**config.mk**
```make
export PLATFORM = asap7
export DESIGN_NAME = sha_param_hash_padder
export DESIGN_NICKNAME = d
export VERILOG_FILES = /design/src/rtl/sha_pkg.sv /design/src/rtl/sha_pad_fifo.sv /design/src/rtl/sha_param_hash_padder.sv
export SDC_FILE = /design/constraint.sdc
export NUM_CORES = 1
export LEC_CHECK = 0
export ABC_AREA = 0
export BUFFER_PORTS_ARGS = -buffer_cell BUFx2_ASAP7_75t_R
export CORE_ASPECT_RATIO = 1.2
export CORE_MARGIN = 1.5
export CORE_UTILIZATION = 50
export CORNER = TC
export DETAILED_ROUTE_END_ITERATION = 8
export HOLD_SLACK_MARGIN = 8.0
export PLACE_DENSITY = 0.76
export SYNTH_ARGS = -nofsm -noshare
export SYNTH_HDL_FRONTEND = slang
export SYNTH_SLANG_ARGS = --single-unit
```
**constraint.sdc**
```tcl
# times in ps, capacitances in fF
create_clock -name clk -period 310 [get_ports clk]
set_clock_uncertainty 20 [all_clocks]
set_input_delay 15.5 -clock clk [delete_from_list [all_inputs] [get_ports clk]]
set_output_delay 15.5 -clock clk [all_outputs]
set_load 5 [all_outputs]
```
**src/rtl/sha_pkg.sv**
```systemverilog
// Shared SHA-256 padding types and the helper that builds the padded second-pass block.
package sha_pkg;

    typedef struct packed {
        logic [31:0] a, b, c, d, e, f, g, h;
    } HashState;

    localparam logic [31:0] SHA_PAD_WORD = 32'h80000000;

    typedef enum logic {
        PAD_STANDARD      = 1'b0,
        PAD_REVERSED_WRAP = 1'b1
    } pad_layout_e;

    typedef logic [15:0][31:0] block_t;

    // words[0] is digest word a; d is the number of digest words used (1..8).
    function automatic block_t sha_pad_block(input logic [7:0][31:0] words,
                                             input int unsigned d,
                                             input pad_layout_e layout);
        block_t w;
        block_t p;
        logic [3:0] j;
        for (int unsigned i = 0; i < 16; i++) begin
            if (i < d)
                w[i] = words[i[2:0]];
            else if (i == d)
                w[i] = SHA_PAD_WORD;
            else if (i == 15)
                w[i] = d * 32;
            else
                w[i] = '0;
        end
        for (int unsigned i = 0; i < 16; i++) begin
            j = 4'(16 - i);
            p[i] = (layout == PAD_STANDARD) ? w[i] : w[j];
        end
        return p;
    endfunction

endpackage

```
**src/rtl/sha_pad_fifo.sv**
```systemverilog
// Generic valid/ready FIFO with synchronous flush and occupancy; DEPTH need not be a power of two.
module sha_pad_fifo #(
    parameter  int WIDTH = 32,
    parameter  int DEPTH = 2,
    localparam int OCC_W = $clog2(DEPTH + 1),
    localparam int PTR_W = (DEPTH > 1) ? $clog2(DEPTH) : 1
) (
    input  logic             clk,
    input  logic             rst,
    input  logic             flush,
    input  logic             in_valid,
    output logic             in_ready,
    input  logic [WIDTH-1:0] in_data,
    output logic             out_valid,
    input  logic             out_ready,
    output logic [WIDTH-1:0] out_data,
    output logic [OCC_W-1:0] occupancy
);

    logic [WIDTH-1:0] mem [DEPTH];
    logic [PTR_W-1:0] wr_ptr;
    logic [PTR_W-1:0] rd_ptr;
    logic             push;
    logic             pop;

    function automatic logic [PTR_W-1:0] next_ptr(input logic [PTR_W-1:0] p);
        return (p == PTR_W'(DEPTH - 1)) ? '0 : p + 1'b1;
    endfunction

    // Full blocks a push even when a pop happens in the same cycle.
    assign in_ready  = !flush && (occupancy < OCC_W'(DEPTH));
    assign out_valid = (occupancy != '0);
    assign push      = in_valid && in_ready;
    assign pop       = out_valid && out_ready && !flush;
    assign out_data  = mem[rd_ptr];

    always_ff @(posedge clk or posedge rst) begin
        if (rst) begin
            wr_ptr    <= '0;
            rd_ptr    <= '0;
            occupancy <= '0;
        end else if (flush) begin
            wr_ptr    <= '0;
            rd_ptr    <= '0;
            occupancy <= '0;
        end else begin
            if (push)
                wr_ptr <= next_ptr(wr_ptr);
            if (pop)
                rd_ptr <= next_ptr(rd_ptr);
            if (push && !pop)
                occupancy <= occupancy + 1'b1;
            else if (pop && !push)
                occupancy <= occupancy - 1'b1;
        end
    end

    // Storage is deliberately left unreset; occupancy guards every read.
    always_ff @(posedge clk) begin
        if (push)
            mem[wr_ptr] <= in_data;
    end

endmodule

```
**src/rtl/sha_param_hash_padder.sv**
```systemverilog
// Buffers first-pass digests with a tag and presents the padded second-pass message block.
module sha_param_hash_padder
    import sha_pkg::*;
#(
    parameter  int          DIGEST_WORDS = 8,
    parameter  pad_layout_e LAYOUT       = PAD_REVERSED_WRAP,
    parameter  int          DEPTH        = 2,
    parameter  int          TAG_W        = 32,
    localparam int          OCC_W        = $clog2(DEPTH + 1)
) (
    input  logic              clk,
    input  logic              rst,
    input  logic              flush,
    input  logic              in_valid,
    output logic              in_ready,
    input  HashState          in_state,
    input  logic [TAG_W-1:0]  in_tag,
    output logic              out_valid,
    input  logic              out_ready,
    output logic [15:0][31:0] padded,
    output logic [TAG_W-1:0]  out_tag,
    output logic [OCC_W-1:0]  occupancy,
    output logic [31:0]       blk_count
);

    localparam int WIDTH = 32 * DIGEST_WORDS + TAG_W;

    logic [7:0][31:0] in_words;
    logic [7:0][31:0] head_words;
    logic [WIDTH-1:0] push_data;
    logic [WIDTH-1:0] head_data;
    logic             head_valid;

    assign in_words  = {in_state.h, in_state.g, in_state.f, in_state.e,
                        in_state.d, in_state.c, in_state.b, in_state.a};
    // Only the used digest words are stored; the tag sits above them.
    assign push_data = {in_tag, in_words[DIGEST_WORDS-1:0]};

    sha_pad_fifo #(
        .WIDTH (WIDTH),
        .DEPTH (DEPTH)
    ) u_fifo (
        .clk       (clk),
        .rst       (rst),
        .flush     (flush),
        .in_valid  (in_valid),
        .in_ready  (in_ready),
        .in_data   (push_data),
        .out_valid (head_valid),
        .out_ready (out_ready),
        .out_data  (head_data),
        .occupancy (occupancy)
    );

    always_comb begin
        head_words = '0;
        for (int i = 0; i < DIGEST_WORDS; i++)
            head_words[i] = head_data[32*i +: 32];
    end

    assign out_valid = head_valid;
    assign padded    = head_valid ? sha_pad_block(head_words, DIGEST_WORDS, LAYOUT) : '0;
    assign out_tag   = head_valid ? head_data[WIDTH-1 -: TAG_W] : '0;

    // A pop coinciding with flush is discarded, so it is not counted.
    always_ff @(posedge clk or posedge rst) begin
        if (rst)
            blk_count <= '0;
        else if (head_valid && out_ready && !flush)
            blk_count <= blk_count + 32'd1;
    end

endmodule

```
== Word level (Yosys, flattened, before mapping) ==
Memory sizes are Yosys's and may differ from the RTL's.
Index checks and enable logic that the tools add are counted.
Storage, ports and cells
  logic and storage cells: 37
  RAM bits: 576
  bits in registers: 36
  memories kept: 1
  input bits: 293
  output and inout bits: 580
Memory list
  u_fifo.mem: depth 2, bits a word 288, rd ports 1, clocked after memory_dff 0, write ports 1, RTL line sha_pad_fifo.sv:20  | logic [WIDTH-1:0] mem [DEPTH];
Operators by class
  $add $sub $neg: 5
  reductions and logical operators: 13
  muxes and demuxes: 13
  order comparisons: 1
Operators by type and width (number)
  2-to-1 mux 512 bit: 1
  adder 32 x 1 -> 32 bit, second input constant: 1
  2-to-1 mux 32 bit: 1
  2-to-1 mux 1 bit: 8
  logical AND 1 bit: 6
  2-to-1 mux 2 bit: 3
  nonzero test 2 bit: 3
  zero test 1 bit: 3
  nonzero test 3 bit: 1
  adder 1 bit, second input constant: 2
  adder 2 x 1 -> 2 bit, second input constant: 1
  less-than comparator 2 bit, second input constant: 1
  subtractor 2 x 1 -> 2 bit, second input constant: 1

== Longest topological paths before layout ==
Gate-level depths: netlist (run 1).
  depth after elaboration: 8
  depth in mapped cells: 7
  mapped depth without buffers: 4

== Modules after synthesis ==
Synthesis (run 1) repeated with hierarchy kept, for this count alone.
Unflattened totals
  cells, all modules: 3957
  area total of the unflattened synthesis: 466.239 um^2
Modules (own cells, without submodules)
  sha_pad_fifo: cells an instance 3230, times used 1, area each 396.357 um^2, seq. area each 169.478 um^2
  sha_param_hash_padder: cells an instance 727, times used 1, area each 69.882 um^2, seq. area each 12.131 um^2

== Least setup slack after synthesis (run 1) ==
OpenSTA, ideal clock, no wires.
  path type: register to register
  from: register u_fifo.occupancy[1]
  to: register blk_count[16]
  period minus slack after synthesis: 298.6 ps
  path slack: 11.4 ps
  path buffers: 2
  setup time: 27.8 ps
  data arrival time: 250.7 ps
  cell stages (with the launch flop): 7
  data required time: 262.2 ps
  path through: DFFASRHQNx1 AND2x2 OR4x1 BUFx3 BUFx6f OR4x1 XNOR2x1
Between the ends
  word-level cells in the longest chain between the ends: 3
RTL lines
  start, declared: RTL line sha_pad_fifo.sv:17  | output logic [OCC_W-1:0] occupancy
  start signal, assigned: RTL line sha_pad_fifo.sv:52  | occupancy <= occupancy + 1'b1;
  start signal, assigned: RTL line sha_pad_fifo.sv:54  | occupancy <= occupancy - 1'b1;
  nonzero test 2 bit: RTL line sha_pad_fifo.sv:32  | assign out_valid = (occupancy != '0);
  logical AND 1 bit (2 in series): RTL line sha_param_hash_padder.sv:69  | else if (head_valid && out_ready && !flush)
  end signal, assigned: RTL line sha_param_hash_padder.sv:70  | blk_count <= blk_count + 32'd1;
  end, declared: RTL line sha_param_hash_padder.sv:23  | output logic [31:0] blk_count
No other way between the ends.
A chain may end at the register's enable or synchronous reset.

==> flow_summary.toml, run 1 <==
[finish]
final_layout_size_suffix_gt1_share_pct = 52.5
nets = 6001
post-route-util_pct = 76.5
design_area_um2 = 617
insertedDiodeCount = 0
syn2layout_area_growth_pct = 51.9

[yosys]
synth_warnings = 1
syn_area_um2 = 406
ys_types = 27
yosysSeqAreaShare_pct = 44.7
synth_area_per_cell_um2 = 0.124
syn_inst = 3269
synth-seq-cells = 612

[route]
dr.pass1.iters = 6
drc_errors = 0
drt-vias-per-instance = 7.00
wire_per_inst_um = 2.64
wirelength_um = 15900
num_vias = 42200
ant_nets = 0
drt_iter0_markers = 1150

[global_route]
track_usage_pct = 12.8
grt_pass1_wl_um = 16500
grt_remaining_overflow = 0
grt_pass1_vias = 30600
grt_max_degree = 50

[critical_path]
required_ps = 275
criticalPathCategory = "reg2out"
worstPathMaxFanout = 31
end_kind = "output port"
critPathLaunchType = "flop"
cp.arrival_ps = 351
critPathLaunch = "u_fifo.rd_ptr"
rr_startpoint = "u_fifo.occupancy[1]"

[timing]
rsz0062_at_grt = "true"
hold_viol = 15
setup-tns-final_ps = -18778
finalCriticalPeriod_ps = 386
setup_viol = 402
whs_ps = -54.2
timing.final.ws_setup_ps = -76.3
slew_headroom_pct = 48.2
fmax_ghz = 2.59
drv_slew = 0
period_share_pct = 125
max_slew.worst_pin.slew_ps = 166

[cts]
cts_inserted_buffers = 31
cts_sinks = 612
root_buffer = "BUFx8"
clock_path_buffers = 3
clk_latency_ps = 104
h-tree-depth = 1
clkTransAtPathRegs_ps = 18
cts_tree = "done"

[die]
io_pins = 873
initial_utilization_pct = 50.3
die_area_um2 = 992
core_um2 = 806
rows = 115
die_x_um = 29.0
fp.dieH_um = 34.2

[power_and_ir_drop]
finalPower_uw = 8370
ir_drop_uv = 7660
p_leak_uw = 0.559
powerDensity_nw_per_um2 = 13600

[run]
max_cap_violations = 0

[placed_design]
placed_area_um2 = 447
routabilityCongestion = 0.565
port-buffer-count = 618
hpwl_um = 6920

[run_status]
violations = "negative hold slack, negative setup slack"
outcome = "complete, but fails checks"

[hold_path]
hp-start = "flush"
hp-class = "in2reg"
-- layout make-up --
| class | instances | area (um^2) |
|---|---|---|
| clock buffer | 54 | 12.6 |
| clock inverter | 3 | 0.467 |
| fill | 2185 | 190 |
| inverter | 329 | 14.5 |
| multi-input combinational | 1838 | 174 |
| sequential | 612 | 182 |
| tap | 288 | 8.40 |
| tie | 290 | 12.7 |
| timing repair buffer | 2604 | 212 |
| timing repair inverter | 2 | 0.233 |
-- sequential cells by signal, summed over array words and instances (netlist names) --
signal,cells
blk_count,32
u_fifo.mem,576
u_fifo.occupancy,2
u_fifo.wr_ptr,1
u_fifo.rd_ptr,1
-- stage by stage --
step | cells | setup slack (ps)
after CTS | 4983 | -71.2
after global placement | 4077 | 14.9
after floorplan | 3557 | 11.4
final | 6020 | -76.3
after global routing | 6020 | -88.8
after detailed placement | 4077 | 13.3
-- repair_timing --
item / in CTS / in global routing
hold buffers: 832 / 1006
resized for setup: 186 / 346
setup endpoints to repair: 291 / 409
setup buffers: 4 / 10
cloned: 13 / 22
pin swaps: 3 / 62
endpoints found under the hold margin: 648 / 427
-- metal layers --
metal / wire (um) / up-vias / track usage (%)
M7: 0 / - / 0
M6: 3 / 0 / 0
M5: 1090 / 6 / 5.09
M4: 2550 / 954 / 6.78
M3: 8050 / 4776 / 25.0
M2: 4200 / 21600 / 25.9
M1: - / 14900 / -
-- placed cells by master (no fill, tap or decap), drive strengths merged --
| master | instances |
|---|---|
| NOR2 | 577 |
| OR2 | 3 |
| TIEHI | 36 |
| CKINVDC | 1 |
| OAI21 | 3 |
| DFFHQN | 576 |
| AND4 | 2 |
| XNOR2 | 29 |
| OR3 | 18 |
| OR4 | 22 |
| XOR2 | 1 |
| DFFASRHQN | 36 |
| AO21 | 577 |
| AOI21 | 2 |
| OA211 | 290 |
| OR5 | 16 |
| AND3 | 2 |
| NAND2 | 288 |
| INV | 333 |
| TIELO | 254 |
| OA21 | 3 |
| AND2 | 5 |
| BUF | 2658 |
-- cell families after synthesis --
logic type,count (synthesis),share of synthesized area (%)
AO/OA/AOI/OAI,875,21.0
buffers and inverters,817,12.7
AND/OR/NAND/NOR,933,20.3
flip-flops,612,44.7
XOR/XNOR,30,1.24
other,2,0.0216
-- power breakdown --
| group | switching (uW) | internal, uW |
|---|---|---|
| clock network | 829 | 837 |
| logic | 1440 | 1510 |
| registers | 508 | 3240 |
-- synth_stat cells (all sizes together) --
master | number | share of area, %
OA21 | 3 | 0.075
XOR2 | 1 | 0.040
XNOR2 | 29 | 1.2
TIEHI | 1 | 0.011
INV | 329 | 3.5
AND4 | 2 | 0.050
OR5 | 16 | 0.46
OR2 | 3 | 0.065
OAI21 | 3 | 0.086
AOI21 | 2 | 0.057
AND2 | 5 | 0.11
BUF | 488 | 9.1
AO21 | 577 | 12
NOR2 | 577 | 12
OR4 | 22 | 0.55
AND3 | 2 | 0.043
DFFHQN | 576 | 41
OR3 | 18 | 0.39
NAND2 | 288 | 6.2
TIELO | 1 | 0.011
OA211 | 290 | 8.3
DFFASRHQN | 36 | 3.4
-- worst max-delay path, cell delays in order, from the launching register on --
cell	delay, ps
DFFASRHQNx1	61
BUFx6f	26
BUFx12f	22
BUFx12f	32
NAND2x1	23
OA211x2	34
BUFx6f	22
-- final timing paths --
kind | end | slack (ps) | cells after the start
max | padded[468] | -76 | 6
min | u_fifo.occupancy[0] | -54 | 4
max reg2reg | u_fifo.mem[1][123] | -24 | 7
min reg2reg | blk_count[31] | 46 | 2
max in group asynchronous | u_fifo.occupancy[1] | 196 | 8
min in group asynchronous | blk_count[9] | 24 | 8
(Power assumes the default switching activity.)
==> inputs of run 2 (changes only) <==
- HOLD_SLACK_MARGIN: 8.0 -> 6.0
==> run 2 against run 1 <==
  * The run still ends with negative hold slack, negative setup slack unresolved
  * Cell area fell by 1.1%
  * Sequential share of layout area rose by 0.32 points
  * Hold slack improved by 1.3 ps
  * Setup slack improved by 3.0 ps
  * Global-route usage fell by 0.063 points
  * Clock power barely moved
  * Power fell by 0.94%
  * Final cell count fell by 0.33%
  * Combinational power fell by 2%
  * Die area did not move
==> flow_summary.toml, run 2 (synthesis results as in run 1) <==
[run_status]
outcome = "complete, but fails checks"
violations = "negative hold slack, negative setup slack"

[timing]
rsz0062_at_grt = "true"
timing.final.ws_setup_ps = -73.3
drv_slew = 0
hold_viol = 7
max_slew.worst_pin.slew_ps = 174
slew_headroom_pct = 45.6
setup-tns-final_ps = -18622
finalCriticalPeriod_ps = 383
fmax_ghz = 2.61
period_share_pct = 124
whs_ps = -52.9
setup_viol = 368

[power_and_ir_drop]
clockPowerShare_pct = 20.1
powerDensity_nw_per_um2 = 13600
pwr-share-seq_pct = 45.1
switching_power_uw = 2750
p_leak_uw = 0.543
power.internal_uw = 5540
ir_drop_uv = 7180
swShare_pct = 33.2
comb_power_share_pct = 34.8
finalPower_uw = 8290

[hold_path]
worstHoldEndpoint = "u_fifo.mem[0][82]"
hp-class = "in2reg"
holdPathStages = 4
hp-start = "in_state[178]"

[critical_path]
worstPathMaxFanout = 17
ff2ff_path_depth = 6
required_ps = 275
rr_startpoint = "u_fifo.occupancy[1]"
r2r_end = "blk_count[14]"
critPathLaunchType = "flop"
end_kind = "output port"
criticalPathCategory = "reg2out"
rrSetupSlack_ps = -21
cp.arrival_ps = 348

[cts]
clock_path_buffers = 3
clkTransAtPathRegs_ps = 19
clk_latency_ps = 102
cts_sinks = 612
h-tree-depth = 1
cts_inserted_buffers = 31
root_buffer = "BUFx8"
cts_tree = "done"

[route]
wirelength_um = 15500
drc_errors = 0
drt_iter0_markers = 1167
wire_per_inst_um = 2.58
dr.pass1.iters = 5
drt-vias-per-instance = 6.96
ant_nets = 0
num_vias = 41800

[die]
core_um2 = 806
die_x_um = 29.0
rows = 115
die_area_um2 = 992
initial_utilization_pct = 50.3
fp.dieH_um = 34.2
io_pins = 873

[run]
max_cap_violations = 0

[finish]
largest_reg_flops = 576
layout_common_cells = "2,329 x BUFx2, 577 x AO21x1, 577 x NOR2x1"
fin_cells = 6000
fill_cells = 2299
final_common_cell = "BUFx2"
syn2layout_area_growth_pct = 50.3
insertedDiodeCount = 0
largest_register = "u_fifo.mem"
top_regs = "u_fifo.mem (576), blk_count (32), u_fifo.occupancy (2)"
final_layout_size_suffix_gt1_share_pct = 52.0
nets = 5981

[placed_design]
hpwl_um = 6920
routabilityCongestion = 0.565
port-buffer-count = 618
dp_cells = 4077

[global_route]
grt_pass1_wl_um = 16500
grt_max_degree = 50
grt_remaining_overflow = 0
grt_pass1_vias = 30700
track_usage_pct = 12.7
run 2: changes by cell type in the layout (fill, tap and decap cells not counted), sizes merged:
| cell | previous run | this run |
|---|---|---|
| BUF | 2658 | 2638 |
run 2: through the flow:
stage | hold slack [ps] | utilization [%] | cell area (um^2) | setup WS (ps)
after detailed placement | 17.5 | 55.4 | 447 | 13.3
after global placement | 17.1 | 55.4 | 447 | 14.9
after global routing | -57.3 | 75.6 | 610 | -85.2
final | -52.9 | 75.6 | 610 | -73.3
after floorplan | -9.89 | - | 418 | 11.4
after CTS | -94.0 | 65.6 | 529 | -71.2
run 2: timing repair:
| item | CTS | global route |
|---|---|---|
| resized for setup | 186 | 217 |
| cloned | 13 | 14 |
| hold buffers | 831 | 1001 |
| endpoints found under the hold margin | 648 | 412 |
| setup endpoints to repair | 291 | 403 |
| setup buffers | 4 | 3 |
| pin swaps | 3 | 22 |
run 2: how the worst max path moves through the flow:
| stage | start | endpoint | slack [ps] | depth (start not counted) |
|---|---|---|---|---|
| floorplan | u_fifo.occupancy[1] | blk_count[16] | 11 | 6 |
| global placement | blk_count[15] | blk_count[26] | 15 | 4 |
| detailed placement | blk_count[15] | blk_count[26] | 13 | 4 |
| CTS | u_fifo.rd_ptr | padded[441] | -71 | 6 |
| global route | u_fifo.rd_ptr | padded[370] | -85 | 7 |
| finish | u_fifo.rd_ptr | padded[13] | -73 | 6 |
run 2: cell type report:
cell class / count / area [um^2] / area share, %
Multi-Input combinational cell: 1838 / 173 / 28.4
Clock inverter: 3 / 0.467 / 0.0765
Sequential cell: 612 / 182 / 29.8
Timing Repair Buffer: 2584 / 206 / 33.8
Timing Repair inverter: 2 / 0.233 / 0.0382
Clock buffer: 54 / 12.6 / 2.07
Inverter: 329 / 14.5 / 2.38
Tap cell: 288 / 8.40 / 1.38
Tie cell: 290 / 12.7 / 2.08
run 2: power by group through the flow:
stage          Sequential [uW]  Combinational, uW  Clock [uW]
2_1_floorplan             3720               1800           0
3_3_place_gp              3750               2080           0
3_5_place_dp              3750               2090           0
4_1_cts                   3680               2380        1640
5_1_grt                   3760               2960        1710
6_report                  3740               2880        1670
run 2: worst max-delay path, stage by stage, from the launching register on:
cell and delay [ps]:
DFFASRHQNx1 61, BUFx6f 25, BUFx10 28, BUFx12f 33, NAND2x1 21, OA211x2 31, BUFx4f 23
run 2: routing by layer:
layer / wire length (um) / up-vias / share of wire [%] / global-route usage [%]
M7: 0 / - / 0 / 0
M6: 12 / 0 / 0.077 / 0
M5: 966 / 8 / 6.2 / 4.39
M4: 2440 / 889 / 16 / 6.62
M3: 7890 / 4630 / 51 / 25.3
M2: 4180 / 21400 / 27 / 26.0
M1: - / 14800 / - / -
==> inputs of run 3 (changes only) <==
- REMOVE_ABC_BUFFERS: not set -> 1
==> run 3 against run 2 <==
  * Setup slack lost 0.70 ps
  * Power down 0.23%
  * The run ends with negative setup slack unresolved
  * Global-route usage about the same
  * Clock-buffer cell count decreased by 2
  * Flip-flop and latch count stayed put
  * Non-clock buffer count fell by 180
  * Final cell count shrank 2.9%
  * Register-to-register slack barely moved
  * Largest power group unchanged
  * Via count shrank 3.2%
  * Critical path depth grew 1
  * First-iteration DRC count down 23%
  * Utilization shrank 1.3 points
==> flow_summary.toml, run 3 (synthesis results as in run 1) <==
[cts]
cts_tree = "done"
h-tree-depth = 2
clkTransAtPathRegs_ps = 18
clock_path_buffers = 3
clk_latency_ps = 91
cts_sinks = 612
cts_inserted_buffers = 34
root_buffer = "BUFx8"

[route]
dr.pass1.iters = 4
wirelength_um = 14700
ant_nets = 0
dr_wl_m4_um = 2340
wl_m2_um = 4040
num_vias = 40400
drc_errors = 0
drt-vias-per-instance = 6.94
wl_m3_um = 7340
wire_per_inst_um = 2.52
drt_iter0_markers = 903

[critical_path]
rrSetupSlack_ps = -21
crit_path_cell_trace = "BUFx10 -> BUFx12f -> BUFx3 -> BUFx12f -> NAND2x1 -> OA211x2 -> BUFx2"
worstPathMaxFanout = 7
r2r_end = "u_fifo.mem[1][281]"
required_ps = 275
critPathTopFamily = "buffers and inverters"
critPathLaunchType = "flop"
criticalPathCategory = "reg2out"
ff2ff_path_depth = 6
crit_path_max_incr_delay_ps = 68
crit_top_cell = "BUFx12f"
rr_startpoint = "u_fifo.occupancy[1]"
cp.arrival_ps = 349
crit_slowest_cell = "DFFASRHQNx1"
cp.buffers_inverters = 5
end_kind = "output port"

[timing]
slew_headroom_pct = 47.5
setup_viol = 378
fmax_ghz = 2.60
hold_viol = 0
finalCriticalPeriod_ps = 384
timing.final.ws_setup_ps = -74.0
drv_slew = 0
rsz0062_at_grt = "true"
period_share_pct = 124
max_slew.worst_pin.slew_ps = 168

[run]
max_cap_violations = 0

[finish]
multi_input_area_um2 = 175
insertedDiodeCount = 0
layout_common_cells = "2,160 x BUFx2, 577 x AO21x1, 577 x NOR2x1"
regArea_um2 = 182
design_area_um2 = 599
largest_reg_flops = 576
fill_cells = 2467
largest_register = "u_fifo.mem"
post-route-util_pct = 74.3
nets = 5803
syn2layout_area_growth_pct = 47.7
top_regs = "u_fifo.mem (576), blk_count (32), u_fifo.occupancy (2)"
final_common_cell = "BUFx2"
final_layout_size_suffix_gt1_share_pct = 50.9

[power_and_ir_drop]
finalPower_uw = 8270
comb_power_share_pct = 33.3
pwr-share-seq_pct = 45.3
powerDensity_nw_per_um2 = 13800
swShare_pct = 33.0
clockPowerShare_pct = 21.5
power.internal_uw = 5540
switching_power_uw = 2720
p_leak_uw = 0.532
ir_drop_uv = 6200

[placed_design]
routabilityCongestion = 0.579
dp_slack_ps = 12.7
placed_area_um2 = 447
hpwl_um = 6990
port-buffer-count = 618

[global_route]
track_usage_pct = 12.7
grt_pass1_wl_um = 16500
grt_pass1_vias = 30800
grt_remaining_overflow = 0
grt_max_degree = 63

[die]
rows = 115
fp.dieH_um = 34.2
die_x_um = 29.0
initial_utilization_pct = 50.3
io_pins = 873
core_um2 = 806
die_area_um2 = 992

[run_status]
violations = "negative setup slack"
outcome = "complete, but fails checks"

[hold_path]
hp-class = "in2reg"
hp-start = "in_state[122]"
holdPathStages = 7
worstHoldEndpoint = "u_fifo.mem[0][154]"
==> run 3: power groups by stage <==
stage	logic [uW]	registers, uW	clock network [uW]
2_1_floorplan	2190	3770	0
3_3_place_gp	2080	3750	0
3_5_place_dp	2090	3750	0
4_1_cts	2300	3680	1750
5_1_grt	2830	3760	1820
6_report	2750	3740	1770
==> run 3: how the worst max path moves through the flow <==
stage / slack [ps] / end / from / cells after the start
after global routing: -86 / padded[449] / u_fifo.rd_ptr / 7
after CTS: -65 / padded[474] / u_fifo.rd_ptr / 5
after floorplan: -1936 / u_fifo.mem[0][0] / u_fifo.occupancy[1] / 3
final: -74 / padded[345] / u_fifo.rd_ptr / 7
after global placement: 14 / padded[444] / u_fifo.occupancy[0] / 5
after detailed placement: 13 / padded[444] / u_fifo.occupancy[0] / 5
==> run 3: what timing repair did <==
action | in CTS | in global routing
resized for setup | 69 | 342
pin swaps | 0 | 48
cloned | 4 | 13
hold buffers | 831 | 831
setup buffers | 2 | 8
setup endpoints to repair | 291 | 415
hold endpoints to repair | 639 | 375
==> run 3: per-stage QoR <==
stage / setup TNS (ps) / std cells / hold slack (ps)
floorplan: -1652680 / 3069 / -9.89
global placement: 0 / 4073 / 18.3
detailed placement: 0 / 4073 / 19.2
CTS: -15970 / 4971 / -81.2
global route: -20635 / 5823 / 6.07
finish: -16520 / 5823 / 9.64
==> run 3: metal layers <==
metal / GRT usage, % / part of all wire (%)
M7: 0 / 0
M6: 0 / 0.014
M5: 4.64 / 6.3
M4: 5.99 / 16
M3: 25.7 / 50
M2: 25.9 / 28
==> run 3: worst reg2reg max path: cells and delay by family (launching register included) <==
kind                   cells  stage delay [ps]
and+or+nand+nor            2              120
buffers and inverters      3               91
DFF                        1               63
AOI/OAI and AO/OA          1               30
==> run 3: cell type report <==
cell class                 instances  area share (%)
clock buffer                      52            2.22
clock inverter                     9           0.224
inverter                         329            2.43
multi-input combinational       1838            29.1
sequential                       612            30.3
tap                              288            1.40
tie                              290            2.12
timing repair buffer            2404            32.2
timing repair inverter             1          0.0146
